### config.mk
export PLATFORM = ihp-sg13g2
export DESIGN_NAME = fb_read_scheduler
export DESIGN_NICKNAME = d
export VERILOG_FILES = /design/src/rtl/fb_pkg.sv /design/src/rtl/fb_read_tag_pipe.sv /design/src/rtl/fb_read_scheduler.sv
export SDC_FILE = /design/constraint.sdc
export NUM_CORES = 1
export LEC_CHECK = 0
export BUFFER_PORTS_ARGS = -buffer_cell sg13g2_buf_2
export CORE_AREA = 20 20 125 128
export DETAILED_ROUTE_END_ITERATION = 10
export DIE_AREA = 0 0 145 148
export GPL_TIMING_DRIVEN = 0
export PLACE_DENSITY_LB_ADDON = 0.08
export SYNTH_ARGS = -nofsm -noshare
export SYNTH_HDL_FRONTEND = slang
export SYNTH_SLANG_ARGS = --single-unit
### constraint.sdc
create_clock -name clk_in -period 1.2 [get_ports clk_in]
set_clock_uncertainty 0.05 [all_clocks]
set_input_delay 0.06 -clock clk_in [delete_from_list [all_inputs] [get_ports clk_in]]
set_output_delay 0.06 -clock clk_in [all_outputs]
set_load 0.05 [all_outputs]
### src/rtl/fb_pkg.sv
// Shared types and defaults for the framebuffer read/write schedulers.
package fb_pkg;

   localparam int FB_ADDR_W = 10;
   localparam int FB_DATA_W = 16;

   localparam logic OWNER_DISP = 1'b0;
   localparam logic OWNER_HOST = 1'b1;

   // One in-flight RAM access: does it carry data, and who gets it
   typedef struct packed {
      logic valid;
      logic owner;
   } tag_t;

endpackage

### src/rtl/fb_read_tag_pipe.sv
// Delay line that follows each RAM access for RD_LATENCY cycles so the
// returning data can be steered to its owner. Async reset drops all tags.
import fb_pkg::*;

module fb_read_tag_pipe #(
   parameter int RD_LATENCY = 1
) (
   input  logic clk_in,
   input  logic reset,
   input  tag_t tag_in,
   output tag_t tag_out
);

   tag_t stages [RD_LATENCY];

   // shift tags one stage per cycle; stage RD_LATENCY-1 lines up with RAM data
   always_ff @(posedge clk_in or posedge reset) begin
      if (reset) begin
         for (int i = 0; i < RD_LATENCY; i++) stages[i] <= '0;
      end else begin
         stages[0] <= tag_in;
         for (int i = 1; i < RD_LATENCY; i++) stages[i] <= stages[i-1];
      end
   end

   assign tag_out = stages[RD_LATENCY-1];

endmodule

### src/rtl/fb_read_scheduler.sv
// Arbitrates the single framebuffer read port between display pixel fetch
// (absolute priority) and host readback, and owns the front/back buffer
// select with swaps deferred to frame_start.
import fb_pkg::*;

module fb_read_scheduler #(
   parameter int ADDR_W       = FB_ADDR_W,
   parameter int DATA_W       = FB_DATA_W,
   parameter int RD_LATENCY   = 1,
   parameter int STARVE_LIMIT = 255
) (
   input  logic              clk_in,
   input  logic              reset,
   input  logic              disp_req,
   input  logic [ADDR_W-1:0] disp_addr,
   output logic [DATA_W-1:0] disp_data,
   output logic              disp_data_valid,
   input  logic              frame_start,
   input  logic              host_req_valid,
   input  logic [ADDR_W-1:0] host_req_addr,
   output logic              host_req_ready,
   output logic              host_rsp_valid,
   output logic [DATA_W-1:0] host_rsp_data,
   input  logic              swap_req,
   output logic              swap_pending,
   output logic              buffer_select,
   output logic              host_starved,
   output logic              ram_rd_en,
   output logic [ADDR_W:0]   ram_rd_addr,
   input  logic [DATA_W-1:0] ram_rd_data
);

   localparam logic [7:0] STARVE_MAX = 8'(STARVE_LIMIT);

   logic              host_gnt;
   logic              host_busy_q;
   logic              bsel_q;
   logic              pending_q;
   logic [7:0]        starve_q;
   logic [ADDR_W:0]   addr_q;
   logic [DATA_W-1:0] disp_q;
   logic [DATA_W-1:0] host_q;
   tag_t              tag_in;
   tag_t              tag_out;

   // per-cycle grant: display wins outright, host only when the port is idle
   always_comb begin
      host_req_ready = !disp_req && !host_busy_q;
      host_gnt       = host_req_valid && host_req_ready;
      ram_rd_en      = disp_req || host_gnt;
      ram_rd_addr    = addr_q;
      tag_in         = '0;
      if (disp_req) begin
         ram_rd_addr  = {bsel_q, disp_addr};
         tag_in.valid = 1'b1;
         tag_in.owner = OWNER_DISP;
      end else if (host_gnt) begin
         ram_rd_addr  = {~bsel_q, host_req_addr};
         tag_in.valid = 1'b1;
         tag_in.owner = OWNER_HOST;
      end
   end

   // keep the last issued address on the bus while the port is idle
   always_ff @(posedge clk_in or posedge reset) begin
      if (reset)          addr_q <= '0;
      else if (ram_rd_en) addr_q <= ram_rd_addr;
   end

   // single outstanding host read: busy from grant until its response cycle
   always_ff @(posedge clk_in or posedge reset) begin
      if (reset)               host_busy_q <= 1'b0;
      else if (host_gnt)       host_busy_q <= 1'b1;
      else if (host_rsp_valid) host_busy_q <= 1'b0;
   end

   // buffer swap only lands on a frame boundary; repeated requests collapse
   always_ff @(posedge clk_in or posedge reset) begin
      if (reset) begin
         bsel_q    <= 1'b0;
         pending_q <= 1'b0;
      end else if (frame_start && pending_q) begin
         bsel_q    <= ~bsel_q;
         pending_q <= 1'b0;
      end else if (swap_req) begin
         pending_q <= 1'b1;
      end
   end

   // count cycles the host is held off; status only, does not alter priority
   always_ff @(posedge clk_in or posedge reset) begin
      if (reset)                          starve_q <= '0;
      else if (!host_req_valid || host_gnt) starve_q <= '0;
      else if (starve_q != STARVE_MAX)    starve_q <= starve_q + 8'd1;
   end

   fb_read_tag_pipe #(
      .RD_LATENCY (RD_LATENCY)
   ) u_tag_pipe (
      .clk_in  (clk_in),
      .reset   (reset),
      .tag_in  (tag_in),
      .tag_out (tag_out)
   );

   assign disp_data_valid = tag_out.valid && (tag_out.owner == OWNER_DISP);
   assign host_rsp_valid  = tag_out.valid && (tag_out.owner == OWNER_HOST);

   // capture returning data so each output holds its last word between reads
   always_ff @(posedge clk_in or posedge reset) begin
      if (reset) begin
         disp_q <= '0;
         host_q <= '0;
      end else begin
         if (disp_data_valid) disp_q <= ram_rd_data;
         if (host_rsp_valid)  host_q <= ram_rd_data;
      end
   end

   assign disp_data     = disp_data_valid ? ram_rd_data : disp_q;
   assign host_rsp_data = host_rsp_valid  ? ram_rd_data : host_q;
   assign swap_pending  = pending_q;
   assign buffer_select = bsel_q;
   assign host_starved  = (starve_q == STARVE_MAX);

endmodule

* Word-level counts from Yosys, hierarchy flattened
Index checks and enable logic that the tools add are counted.
Word-level totals: flip-flop bits (word level) 56, input port bits 42, output and inout port bits 50, word-level logic and storage cells 39
Cells by class: $add $sub $neg 1, equal/unequal tests 2, muxes and demuxes 12, bitwise gates (word level) 2, reductions and logical operators 13
Operator list (count):
- $mux 16 | 2
- $mux 11 | 2
- $mux 8 | 2
- $add 8x1->8 const B | 1
- $eq 8x8->1 const B | 1
- $ne 8x8->1 const B | 1
- $reduce_bool 2->1 | 3
- $logic_and 1x1->1 | 5
- $mux 1 | 4
- $mux 2 | 2
- $logic_not 1->1 | 3
- $logic_or 1x1->1 | 2
- $not 1->1 | 2

* Logic depth before layout (Yosys ltp)
Gate-level depths: netlist of run 1.
depth in word-level cells 5, mapped depth 5, mapped depth without buffers 4

* By module
A second synthesis of run 1 with hierarchy kept.
Second synthesis, totals: cell total of the unflattened synthesis 187, area total of the unflattened synthesis 4239.9 um^2
By module, submodules not included:
- fb_read_scheduler | instances 1, cells each 184, area each 4134.6 um^2
- fb_read_tag_pipe | instances 1, cells each 3, area each 105.2 um^2

* Worst setup path after synthesis of run 1
OpenSTA, ideal clock, no wires.
path type flip-flop to output port, start point register host_busy_q, end point output port ram_rd_addr[0], data arrival time 1.233 ns, path slack -0.143 ns, stages on the path, launching flop included 6, path through dfrbpq_1 -> nor2_1 -> a21oi_1 -> inv_1 -> buf_8 -> o21ai_1
On the way: longest elaborated chain between the ends 5
RTL lines:
- start, declared | RTL line fb_read_scheduler.sv:36 | logic host_busy_q;
- start signal, assigned | RTL line fb_read_scheduler.sv:72 | if (reset) host_busy_q <= 1'b0;
- start signal, assigned | RTL line fb_read_scheduler.sv:73 | else if (host_gnt) host_busy_q <= 1'b1;
- start signal, assigned | RTL line fb_read_scheduler.sv:74 | else if (host_rsp_valid) host_busy_q <= 1'b0;
- $logic_not 1->1 | RTL line fb_read_scheduler.sv:48 | host_req_ready = !disp_req && !host_busy_q;
- $logic_and 1x1->1 | RTL line fb_read_scheduler.sv:48
- named net host_req_ready | RTL line fb_read_scheduler.sv:21 | output logic host_req_ready,
- $logic_and 1x1->1 | RTL line fb_read_scheduler.sv:49 | host_gnt = host_req_valid && host_req_ready;
- $mux 11 | RTL line fb_read_scheduler.sv:57 | end else if (host_gnt) begin
- $mux 11 | RTL line fb_read_scheduler.sv:53 | if (disp_req) begin
- end, declared | RTL line fb_read_scheduler.sv:29 | output logic [ADDR_W:0] ram_rd_addr,
The timed path passes the listed nets, and every way through them passes these cells.

* Final worst setup path of run 1
start point register host_busy_q, end point output port ram_rd_addr[7]
On the way: longest elaborated chain between the ends 5
RTL lines:
- $logic_not 1->1 | RTL line fb_read_scheduler.sv:48
- $logic_and 1x1->1 | RTL line fb_read_scheduler.sv:48
- $logic_and 1x1->1 | RTL line fb_read_scheduler.sv:49
- named net host_gnt | RTL line fb_read_scheduler.sv:35 | logic host_gnt;
- $mux 11 | RTL line fb_read_scheduler.sv:57
- $mux 11 | RTL line fb_read_scheduler.sv:53
The timed path passes the listed nets, and every way through them passes these cells.

==> metrics.txt, run 1 <==
clock latency at the later pin of the worst-skew pair=0.24 ns; Final Net Count=397; post-synth top area share=64.3%; overall via count from detail_route=1869; number of global-route vias before repair=2074; CP endpoint kind=primary output; Static Leakage=0.325 uW; area added between synthesis and finish=49.4%; width of the die=145 um; number of placed I/O pins=92; FF-to-FF End=addr_q[5]; DRC violations left=0; count of buffers inserted at the top-level ports=91; GRT Util Overall=6.12%; largest fanout of any net on the critical path=8; Min-Delay Path Class=input pin to flop; Std-Cell Rows=27; net count of the mapped netlist=230; destination of the worst hold path=addr_q[9]; hold slack final=0.0159 ns; post-synthesis instance total=188; buffer type at the clock tree root=sg13g2_buf_4; CTS max path bufs=2; warning count from the yosys run=1; clk sinks=56; maximum number of pins on one net before global-route repair=9; antenna violation net count after detailed routing=0; post-DR vias/cell=5.29; count of pins over their slew limit=0; final critical delay including setup and external delays=1.20 ns; clock-pin slew of the registers on the worst-case setup and hold paths=0.05 ns; Worst Setup Start Kind=flop; required time reported for the critical path endpoint=1.09 ns; post-synth cell types=23; Reg2Reg Depth=10; area after detailed placement=5220 um^2; maximum VDD drop=9110 uV; CTS tree=done; flop-to-flop setup slack=0.09 ns; dominant cells by area after synthesis=sg13g2_dfrbpq_1 64%, sg13g2_mux2_1 14%, sg13g2_o21ai_1 4.7%; detailed-route wire length=9.28 mm; hold violation total from the final report=0; initial antenna violation count=0; Power, Total=6330 uW; startpoint of the worst-slack reg-to-reg timing path=host_busy_q; max-fanout violation count=0; post-layout util=59.7%; placeable core area=10700 um^2; Setup-failing EPs final=0; average size of a mapped cell=22.7 um^2; Fill cells=544; DRT Pass-1 Iters=4; Die Height=148 um; initial standard-cell utilization of the core=39.9%; worst setup slack before clock tree synthesis=-0.231 ns; class of the most critical setup path=flop to primary output; Yosys top cell by area=sg13g2_dfrbpq_1; part of the Yosys area used for sequential elements=64.3%; maximum capacitance violations=0; Hold Path Stages=3; arrival time at the worst endpoint=1.09 ns; placer congestion estimate=0.595; fin area=6370 um^2; Iteration-0 DRC Markers=81; remaining max-slew budget at the tightest pin=90.8%; area enclosed by the die boundary=21500 um^2; fraction of layout cells with a size suffix above 1=35.1%; HPWL reported at the end of detailed placement=7.02 mm; H-Tree Depth=3; number of diodes added for antenna fixing=0; worst setup margin=0.00165 ns; power density over the cells=994 nW/um^2; share of the clock period used by the worst path=99.9%; number of well taps=0; Max Freq=0.834 GHz; grt total ovfl=0; setup repair after global routing missed its margin=true; status=completed; hold path startpoint=disp_addr[9]; Slew @ Worst Pin=0.230 ns; Cell Area, Synth=4270 um^2; CTS buffer count=9; number of synthesized register bits=56; first-pass GRT wire length=14.3 mm; Avg WL per Cell=26.3 um
-- per-layer routing --
metal   wire [um]  GRT usage [%]  vias up
Metal1          -              -     1030
Metal2       4900           14.7      835
Metal3       4370           10.3        4
Metal4          7              0        0
Metal5          0              0        -
-- layout by cell type, fill, tap and decap left out, types with 2 or more instances in the layout --
cell type / n
sg13g2_nor2_1: 7
sg13g2_a21oi_1: 5
sg13g2_dlygate4sd3_1: 26
sg13g2_dfrbpq_2: 2
sg13g2_nand3_1: 3
sg13g2_buf_8: 17
sg13g2_dfrbpq_1: 54
sg13g2_buf_16: 3
sg13g2_buf_1: 35
sg13g2_o21ai_1: 22
sg13g2_nand4_1: 2
sg13g2_a21o_1: 4
sg13g2_buf_4: 27
sg13g2_nand2_1: 3
sg13g2_nor3_1: 4
sg13g2_buf_2: 66
sg13g2_mux2_1: 34
sg13g2_inv_1: 16
sg13g2_a22oi_1: 10
sg13g2_inv_2: 2
sg13g2_nor2_2: 2
-- cells by family after synthesis --
kind of cell | count (synthesis) | synth area share (%)
AOI/OAI and AO/OA | 42 | 9.69
buffers and inverters | 27 | 5.27
muxes | 34 | 14.5
xor gates and xnor gates | 1 | 0.340
and+or+nand+nor | 28 | 5.91
DFF | 56 | 64.3
-- how the worst max path moves through the flow --
| stage | to | startpoint | depth (start not counted) | slack (ns) |
|---|---|---|---|---|
| 2_1_floorplan | ram_rd_addr[0] | host_busy_q | 5 | 0.03 |
| 3_3_place_gp | disp_q[13] | reset | 2 | 0.10 |
| 3_5_place_dp | host_rsp_data[7] | u_tag_pipe.tag_out[1] | 7 | -0.23 |
| 4_1_cts | host_starved | starve_q[0] | 3 | 0.0008 |
| 5_1_grt | ram_rd_addr[2] | host_busy_q | 7 | -0.06 |
| 6_report | ram_rd_addr[7] | host_busy_q | 7 | 0.002 |
-- critical path, cell delays in order, from the launching register on --
cell and delay [ns]:
sg13g2_dfrbpq_2 0.20, sg13g2_nor2_2 0.07, sg13g2_and2_2 0.13, sg13g2_buf_8 0.08
sg13g2_buf_16 0.07, sg13g2_a22oi_1 0.08, sg13g2_o21ai_1 0.07, sg13g2_buf_4 0.15
-- report_power, final --
part / switching [uW] / total [uW] / internal, uW
clock: 373 / 650 / 277
combinational: 1380 / 2380 / 1010
sequential: 114 / 3300 / 3190
-- Yosys cell counts --
master,n
sg13g2_nor3_1,4
sg13g2_nand4_1,2
sg13g2_nand3_1,3
sg13g2_a22oi_1,10
sg13g2_a21o_1,4
sg13g2_o21ai_1,22
sg13g2_buf_1,2
sg13g2_dfrbpq_1,56
sg13g2_nor2_1,8
sg13g2_nor4_1,1
sg13g2_nand2_1,4
sg13g2_and2_1,2
sg13g2_inv_1,18
sg13g2_nor3_2,1
sg13g2_mux2_1,34
sg13g2_xnor2_1,1
sg13g2_buf_8,3
sg13g2_nor2_2,1
sg13g2_nand2b_1,1
sg13g2_a21oi_1,6
sg13g2_buf_4,1
sg13g2_and4_1,1
sg13g2_buf_2,3
-- final cells by class --
class / count / area (um^2) / share of cell area, %
plain buffers: 7 / 132 / 2.08
clock buffers: 9 / 131 / 2.05
inverters: 18 / 102 / 1.59
multi-input cells: 105 / 1320 / 20.7
flip-flops and latches: 56 / 2750 / 43.1
repair buffers: 158 / 1940 / 30.5
-- state kept, by name, indices dropped and copies added (netlist names) --
signal              flops
starve_q                8
buffer_select           1
disp_q                 16
swap_pending            1
host_q                 16
host_busy_q             1
addr_q                 11
u_tag_pipe.tag_out      2
-- timing repair --
item / CTS / global route
setup buffers: 15 / 10
endpoints found under the hold margin: 37 / 1
gates resized for setup: 51 / 17
pin swaps: 10 / 12
hold buffers: 25 / 1
endpoints found under the setup margin: 44 / 32
gates cloned: 0 / 0
-- stage by stage --
step | setup TNS, ns | instances
after CTS | 0 | 344
after global placement | 0 | 279
after detailed placement | -2.61 | 296
after floorplan | 0 | 188
final | 0 | 353
after global routing | -0.546 | 353
(Power assumes the default switching activity.)
==> inputs of run 2 (changes only) <==
- clock period: 1.2 -> 1.3 ns (I/O delays scaled with it)
==> run 2 against run 1 <==
- utilization is 2.6 points lower
- wire length is 1.7% lower
- setup slack better by 0.073 ns
==> metrics.txt, run 2 (same netlist as run 1, synthesis figures left out) <==
detailed-route wire length=9.12 mm (was 9.28 mm); highest-count cells in the layout ignoring fill and taps=71 x sg13g2_buf_2, 55 x sg13g2_dfrbpq_1, 34 x sg13g2_mux2_1 (was 66 x sg13g2_buf_2, 54 x sg13g2_dfrbpq_1, 35 x sg13g2_buf_1); CTS tree=done (unchanged); Worst Setup Start Kind=flop (unchanged); first-pass GRT wire length=13.8 mm (was 14.3 mm); cell repeated most along the worst path=sg13g2_buf_8; area enclosed by the die boundary=21500 um^2 (unchanged); register share of total power=53.7% (was 52.2%); Setup-failing EPs final=0 (unchanged); power density over the cells=933 nW/um^2 (was 994 nW/um^2); clock latency at the later pin of the worst-skew pair=0.24 ns (about the same); Final Net Count=383 (was 397); fraction of layout cells with a size suffix above 1=35.7% (was 35.1%); H-Tree Depth=3 (unchanged); number of global-route vias before repair=1992 (was 2074); buffer type at the clock tree root=sg13g2_buf_4 (unchanged); maximum VDD drop=6190 uV (was 9110 uV); number of well taps=0 (unchanged); class of the most critical setup path=flop to primary output (unchanged); flop-to-flop setup slack=0.32 ns (was 0.09 ns); largest registers in the final layout=disp_q: 16 flops, host_q: 16 flops, addr_q: 11 flops (unchanged); maximum number of pins on one net before global-route repair=9 (unchanged); remaining max-slew budget at the tightest pin=90.1% (was 90.8%); Power Internal=4000 uW (was 4470 uW); overall via count from detail_route=1835 (was 1869); count of pins over their slew limit=0 (unchanged); portion of total power attributed to combinational logic=35.9% (was 37.6%); HPWL reported at the end of detailed placement=7.02 mm (unchanged); Avg WL per Cell=26.9 um (was 26.3 um); antenna violation net count after detailed routing=0 (unchanged); count of buffers inserted at the top-level ports=91 (unchanged); Std-Cell Rows=27 (unchanged); post-DR vias/cell=5.41 (was 5.29); number of placed I/O pins=92 (unchanged); Fill cells=553 (was 544); switching share of power=29.6% (was 29.4%); area after detailed placement=5220 um^2 (unchanged); ordered cell list for the critical path=nand2b_1, buf_8, buf_4, buf_8, mux2_1, buf_2 (was nor2_2, and2_2, buf_8, buf_16, a22oi_1, o21ai_1, buf_4); area added between synthesis and finish=42.8% (was 49.4%); max-fanout violation count=0 (unchanged); placeable core area=10700 um^2 (unchanged); placer congestion estimate=0.595 (unchanged); initial antenna violation count=0 (unchanged); most common cell after layout, fill and taps aside=sg13g2_buf_2 (unchanged); width of the die=145 um (unchanged); CTS max path bufs=2 (unchanged); hold violation total from the final report=0 (unchanged); Sw Pwr=1680 uW (was 1860 uW); number of diodes added for antenna fixing=0 (unchanged); maximum capacitance violations=0 (unchanged); CTS buffer count=9 (unchanged); Die Height=148 um (unchanged); share of the clock period used by the worst path=94.3%; Max Freq=0.816 GHz; final critical delay including setup and external delays=1.23 ns; delay of the slowest critical-path stage=0.19 ns (was 0.20 ns); required time reported for the critical path endpoint=1.19 ns (was 1.09 ns); arrival time at the worst endpoint=1.11 ns (was 1.09 ns); CP endpoint kind=primary output (unchanged); fin area=6090 um^2 (was 6370 um^2); DRT Pass-1 Iters=4 (unchanged); Min-Delay Path Class=input pin to flop (unchanged); clock share of power=10.5% (was 10.3%); clock-pin slew of the registers on the worst-case setup and hold paths=0.05 ns (about the same); largest fanout of any net on the critical path=8 (unchanged); DRC violations left=0 (unchanged); GRT Util Overall=5.96% (was 6.12%); Iteration-0 DRC Markers=82 (was 81); Slew @ Worst Pin=0.249 ns (was 0.230 ns); status=completed (unchanged); initial standard-cell utilization of the core=39.9% (unchanged); post-layout util=57.0% (was 59.7%); clk sinks=56 (unchanged); grt total ovfl=0 (unchanged); Static Leakage=0.337 uW (was 0.325 uW); slowest CP cell=sg13g2_dfrbpq_1 (was sg13g2_dfrbpq_2)
## run 2: changes by cell type in the layout (fill, tap and decap cells not counted), sizes merged
cell	change
buf	-16
dlygate4sd3	+2
## run 2: routing by layer
| layer | vias up | GRT usage [%] | routed length [um] |
|---|---|---|---|
| Metal3 | 6 | 10.2 | 4370 |
| Metal4 | 0 | 0 | 24 |
| Metal5 | - | 0 | 0 |
| Metal2 | 827 | 14.1 | 4730 |
| Metal1 | 1002 | - | - |
## run 2: final cells by class
class	count	area [um^2]	share of cell area, %
Inverter	18	102	1.67
Timing Repair Buffer	143	1660	27.3
Buffer	8	138	2.26
Sequential cell	56	2750	45.1
Multi-Input combinational cell	105	1310	21.5
Clock buffer	9	131	2.14
## run 2: what timing repair did
action	CTS	global route
hold buffers	25	3
setup buffers	1	6
pin swaps	2	8
gates resized for setup	29	17
endpoints found under the hold margin	39	3
endpoints found under the setup margin	34	25
## run 2: worst paths after layout
| kind | end | start | cells after the start |
|---|---|---|---|
| setup / recovery | disp_data[11] | u_tag_pipe.tag_out[0] | 6 |
| max in group asynchronous | disp_q[13] | reset | 5 |
| hold reg to reg | addr_q[0] | addr_q[0] | 2 |
| min in group asynchronous | host_q[10] | reset | 3 |
| setup reg to reg | starve_q[1] | starve_q[1] | 4 |
| hold / removal | addr_q[8] | disp_addr[8] | 3 |
## run 2: stage by stage
stage          total power (uW)  worst slack (ns)  hold slack [ns]  setup TNS [ns]  std cells
2_1_floorplan              4330             0.127            0.130               0        188
3_3_place_gp               4860             0.197            0.206               0        279
3_5_place_dp               4890            -0.136            0.223           -1.09        296
4_1_cts                    5620           0.00139         0.000788               0        331
5_1_grt                    5890           -0.0127           0.0106         -0.0474        339
6_report                   5680            0.0742           0.0144               0        339
## run 2: worst max-delay path: cells and delay by family (launching register included)
kind,cells,cell delay (ns)
mux,1,0.16
simple gates,1,0.09
flops,1,0.19
buf+inv,4,0.43
## run 2: power groups by stage
stage | Combinational [uW] | Clock (uW) | Sequential [uW]
2_1_floorplan | 1250 | 0 | 3080
3_3_place_gp | 1780 | 0 | 3080
3_5_place_dp | 1820 | 0 | 3070
4_1_cts | 1950 | 615 | 3050
5_1_grt | 2140 | 673 | 3070
6_report | 2040 | 594 | 3050
==> inputs of run 3 (changes only) <==
==> constraint.sdc (replaced) <==
create_clock -name clk_in -period 1.3 [get_ports clk_in]
set_clock_uncertainty 0.05 [all_clocks]
set_input_delay 0.195 -clock clk_in [delete_from_list [all_inputs] [get_ports clk_in]]
set_output_delay 0.195 -clock clk_in [all_outputs]
set_load 0.05 [all_outputs]
==> run 3 against run 2 <==
- the run now ends with setup timing unresolved
- non-clock buffer count increased by 3
- sequential power about the same
- combinational power increased by 17%
- setup slack got worse by 0.10 ns
- register-to-register slack got worse by 0.33 ns
- die area unchanged
- clock power about the same
- sequential share of layout area decreased by 1.7 points
==> metrics.txt, run 3 (same netlist as run 1, synthesis figures left out) <==
class of the most critical setup path=flop to primary output (unchanged); power density over the cells=952 nW/um^2 (was 933 nW/um^2); H-Tree Depth=3 (unchanged); max-fanout violation count=0 (unchanged); first-pass GRT wire length=13.9 mm (was 13.8 mm); CP endpoint kind=primary output (unchanged); largest fanout of any net on the critical path=8 (unchanged); CTS max path bufs=2 (unchanged); worst setup margin=-0.0268 ns (was 0.0742 ns); delay of the slowest critical-path stage=0.20 ns (was 0.19 ns); number of placed instances with taps included=296 (unchanged); number of global-route vias before repair=2030 (was 1992); Min-Delay Path Class=input pin to flop (unchanged); buffer type at the clock tree root=sg13g2_buf_4 (unchanged); number of well taps=0 (unchanged); Worst Setup Start Kind=flop (unchanged); CTS buffer count=9 (unchanged); GRT Util Overall=6.02% (was 5.96%); area enclosed by the die boundary=21500 um^2 (unchanged); clock latency at the later pin of the worst-skew pair=0.23 ns (was 0.24 ns); most common cell after layout, fill and taps aside=sg13g2_dfrbpq_1 (was sg13g2_buf_2); worst setup slack before clock tree synthesis=-0.274 ns (was -0.136 ns); ordered cell list for the critical path=nor2_2, and2_2, buf_8, buf_16, a22oi_1, o21ai_1, buf_4 (was nand2b_1, buf_8, buf_4, buf_8, mux2_1, buf_2); Fill cells=554 (was 553); clock-pin slew of the registers on the worst-case setup and hold paths=0.05 ns (about the same); hold violation total from the final report=0 (unchanged); HPWL reported at the end of detailed placement=7.01 mm (was 7.02 mm); fraction of layout cells with a size suffix above 1=36.5% (was 35.7%); Iteration-0 DRC Markers=75 (was 82); highest-count cells in the layout ignoring fill and taps=54 x sg13g2_dfrbpq_1, 52 x sg13g2_buf_2, 48 x sg13g2_buf_1 (was 71 x sg13g2_buf_2, 55 x sg13g2_dfrbpq_1, 34 x sg13g2_mux2_1); final critical delay including setup and external delays=1.33 ns (was 1.23 ns); post-layout util=59.3% (was 57.0%); area added between synthesis and finish=48.6% (was 42.8%); Power, Total=6030 uW (was 5680 uW); initial standard-cell utilization of the core=39.9% (unchanged); post-DR vias/cell=5.31 (was 5.41); slowest CP cell=sg13g2_dfrbpq_2 (was sg13g2_dfrbpq_1); required time reported for the critical path endpoint=1.05 ns (was 1.19 ns); Max Freq=0.754 GHz (was 0.816 GHz); width of the die=145 um (unchanged); Avg WL per Cell=26.9 um (about the same); CTS tree=done (unchanged); Die Height=148 um (unchanged); maximum VDD drop=8370 uV (was 6190 uV); share of the clock period used by the worst path=102% (was 94.3%); Static Leakage=0.325 uW (was 0.337 uW); number of diodes added for antenna fixing=0 (unchanged); antenna violation net count after detailed routing=0 (unchanged); number of placed I/O pins=92 (unchanged); Std-Cell Rows=27 (unchanged); DRT Pass-1 Iters=4 (unchanged); count of buffers inserted at the top-level ports=91 (unchanged); non-filler instance count after layout=342 (was 339); Slew @ Worst Pin=0.228 ns (was 0.249 ns); maximum capacitance violations=0 (unchanged); grt total ovfl=0 (unchanged); detailed-route wire length=9.20 mm (was 9.12 mm); remaining max-slew budget at the tightest pin=90.9% (was 90.1%); Final Net Count=386 (was 383); count of pins over their slew limit=0 (unchanged); arrival time at the worst endpoint=1.08 ns (was 1.11 ns); Post-CTS Hold Fix Bufs=0 (was 25); DRC violations left=0 (unchanged); clk sinks=56 (unchanged); overall via count from detail_route=1817 (was 1835); placeable core area=10700 um^2 (unchanged); placer congestion estimate=0.594 (was 0.595); setup repair after global routing missed its margin=true; failing checks=setup timing; status=finished with violations (was completed); Setup-failing EPs final=7 (was 0); initial antenna violation count=0 (unchanged); largest registers in the final layout=disp_q: 16 flops, host_q: 16 flops, addr_q: 11 flops (unchanged); maximum number of pins on one net before global-route repair=9 (unchanged)
==> run 3: changes by cell type in the layout (fill, tap and decap cells not counted), sizes merged <==
cell / previous run / this run
dlygate4sd3: 28 / 0
buf: 132 / 163
==> run 3: power by group <==
group | total, uW | switching, uW | internal, uW
registers | 3050 | 102 | 2940
clock network | 594 | 339 | 255
logic | 2390 | 1290 | 1100
total | 6030 | 1740 | 4300
==> run 3: metal layers <==
metal,global-route usage [%],vias to the layer above,wire length [um]
Metal1,-,1017,-
Metal5,0,-,0
Metal3,9.64,6,4240
Metal4,0,0,12
Metal2,15.1,794,4950
==> run 3: critical path, delay by kind of cell, from the launching register on <==
kind / cells / cell delay (ns)
compound gates: 2 / 0.15
buf+inv: 3 / 0.31
flops: 1 / 0.20
simple gates: 2 / 0.20
==> run 3: repair_timing <==
action,in CTS,in global routing
setup endpoints to repair,45,41
gates resized for setup,68,30
pin swaps,14,12
endpoints found under the hold margin,0,0
setup buffers,31,9
==> run 3: final cells by class <==
type	count	area [um^2]	share of cell area [%]
plain buffers	8	200	3.15
clock buffers	9	131	2.06
repair buffers	146	1850	29.1
inverters	18	102	1.60
flip-flops and latches	56	2750	43.3
multi-input cells	105	1310	20.7
==> run 3: final timing paths <==
kind	start	endpoint	slack, ns	depth (start not counted)
max	host_busy_q	ram_rd_addr[7]	-0.03	7
min	frame_start	buffer_select	0.09	3
max reg2reg	host_busy_q	addr_q[7]	-0.01	13
min reg2reg	addr_q[2]	addr_q[2]	0.26	2
max in group asynchronous	reset	disp_q[7]	0.38	5
min in group asynchronous	reset	host_q[9]	0.26	3
==> run 3: through the flow <==
step | instance area (um^2) | hold WS [ns] | TNS (ns)
after floorplan | 4270 | 0.231 | 0
after global placement | 5100 | 0.244 | 0
after detailed placement | 5220 | 0.250 | -2.87
after CTS | 6030 | 0.0832 | -0.201
after global routing | 6340 | 0.0692 | -1.53
final | 6340 | 0.0930 | -0.0845
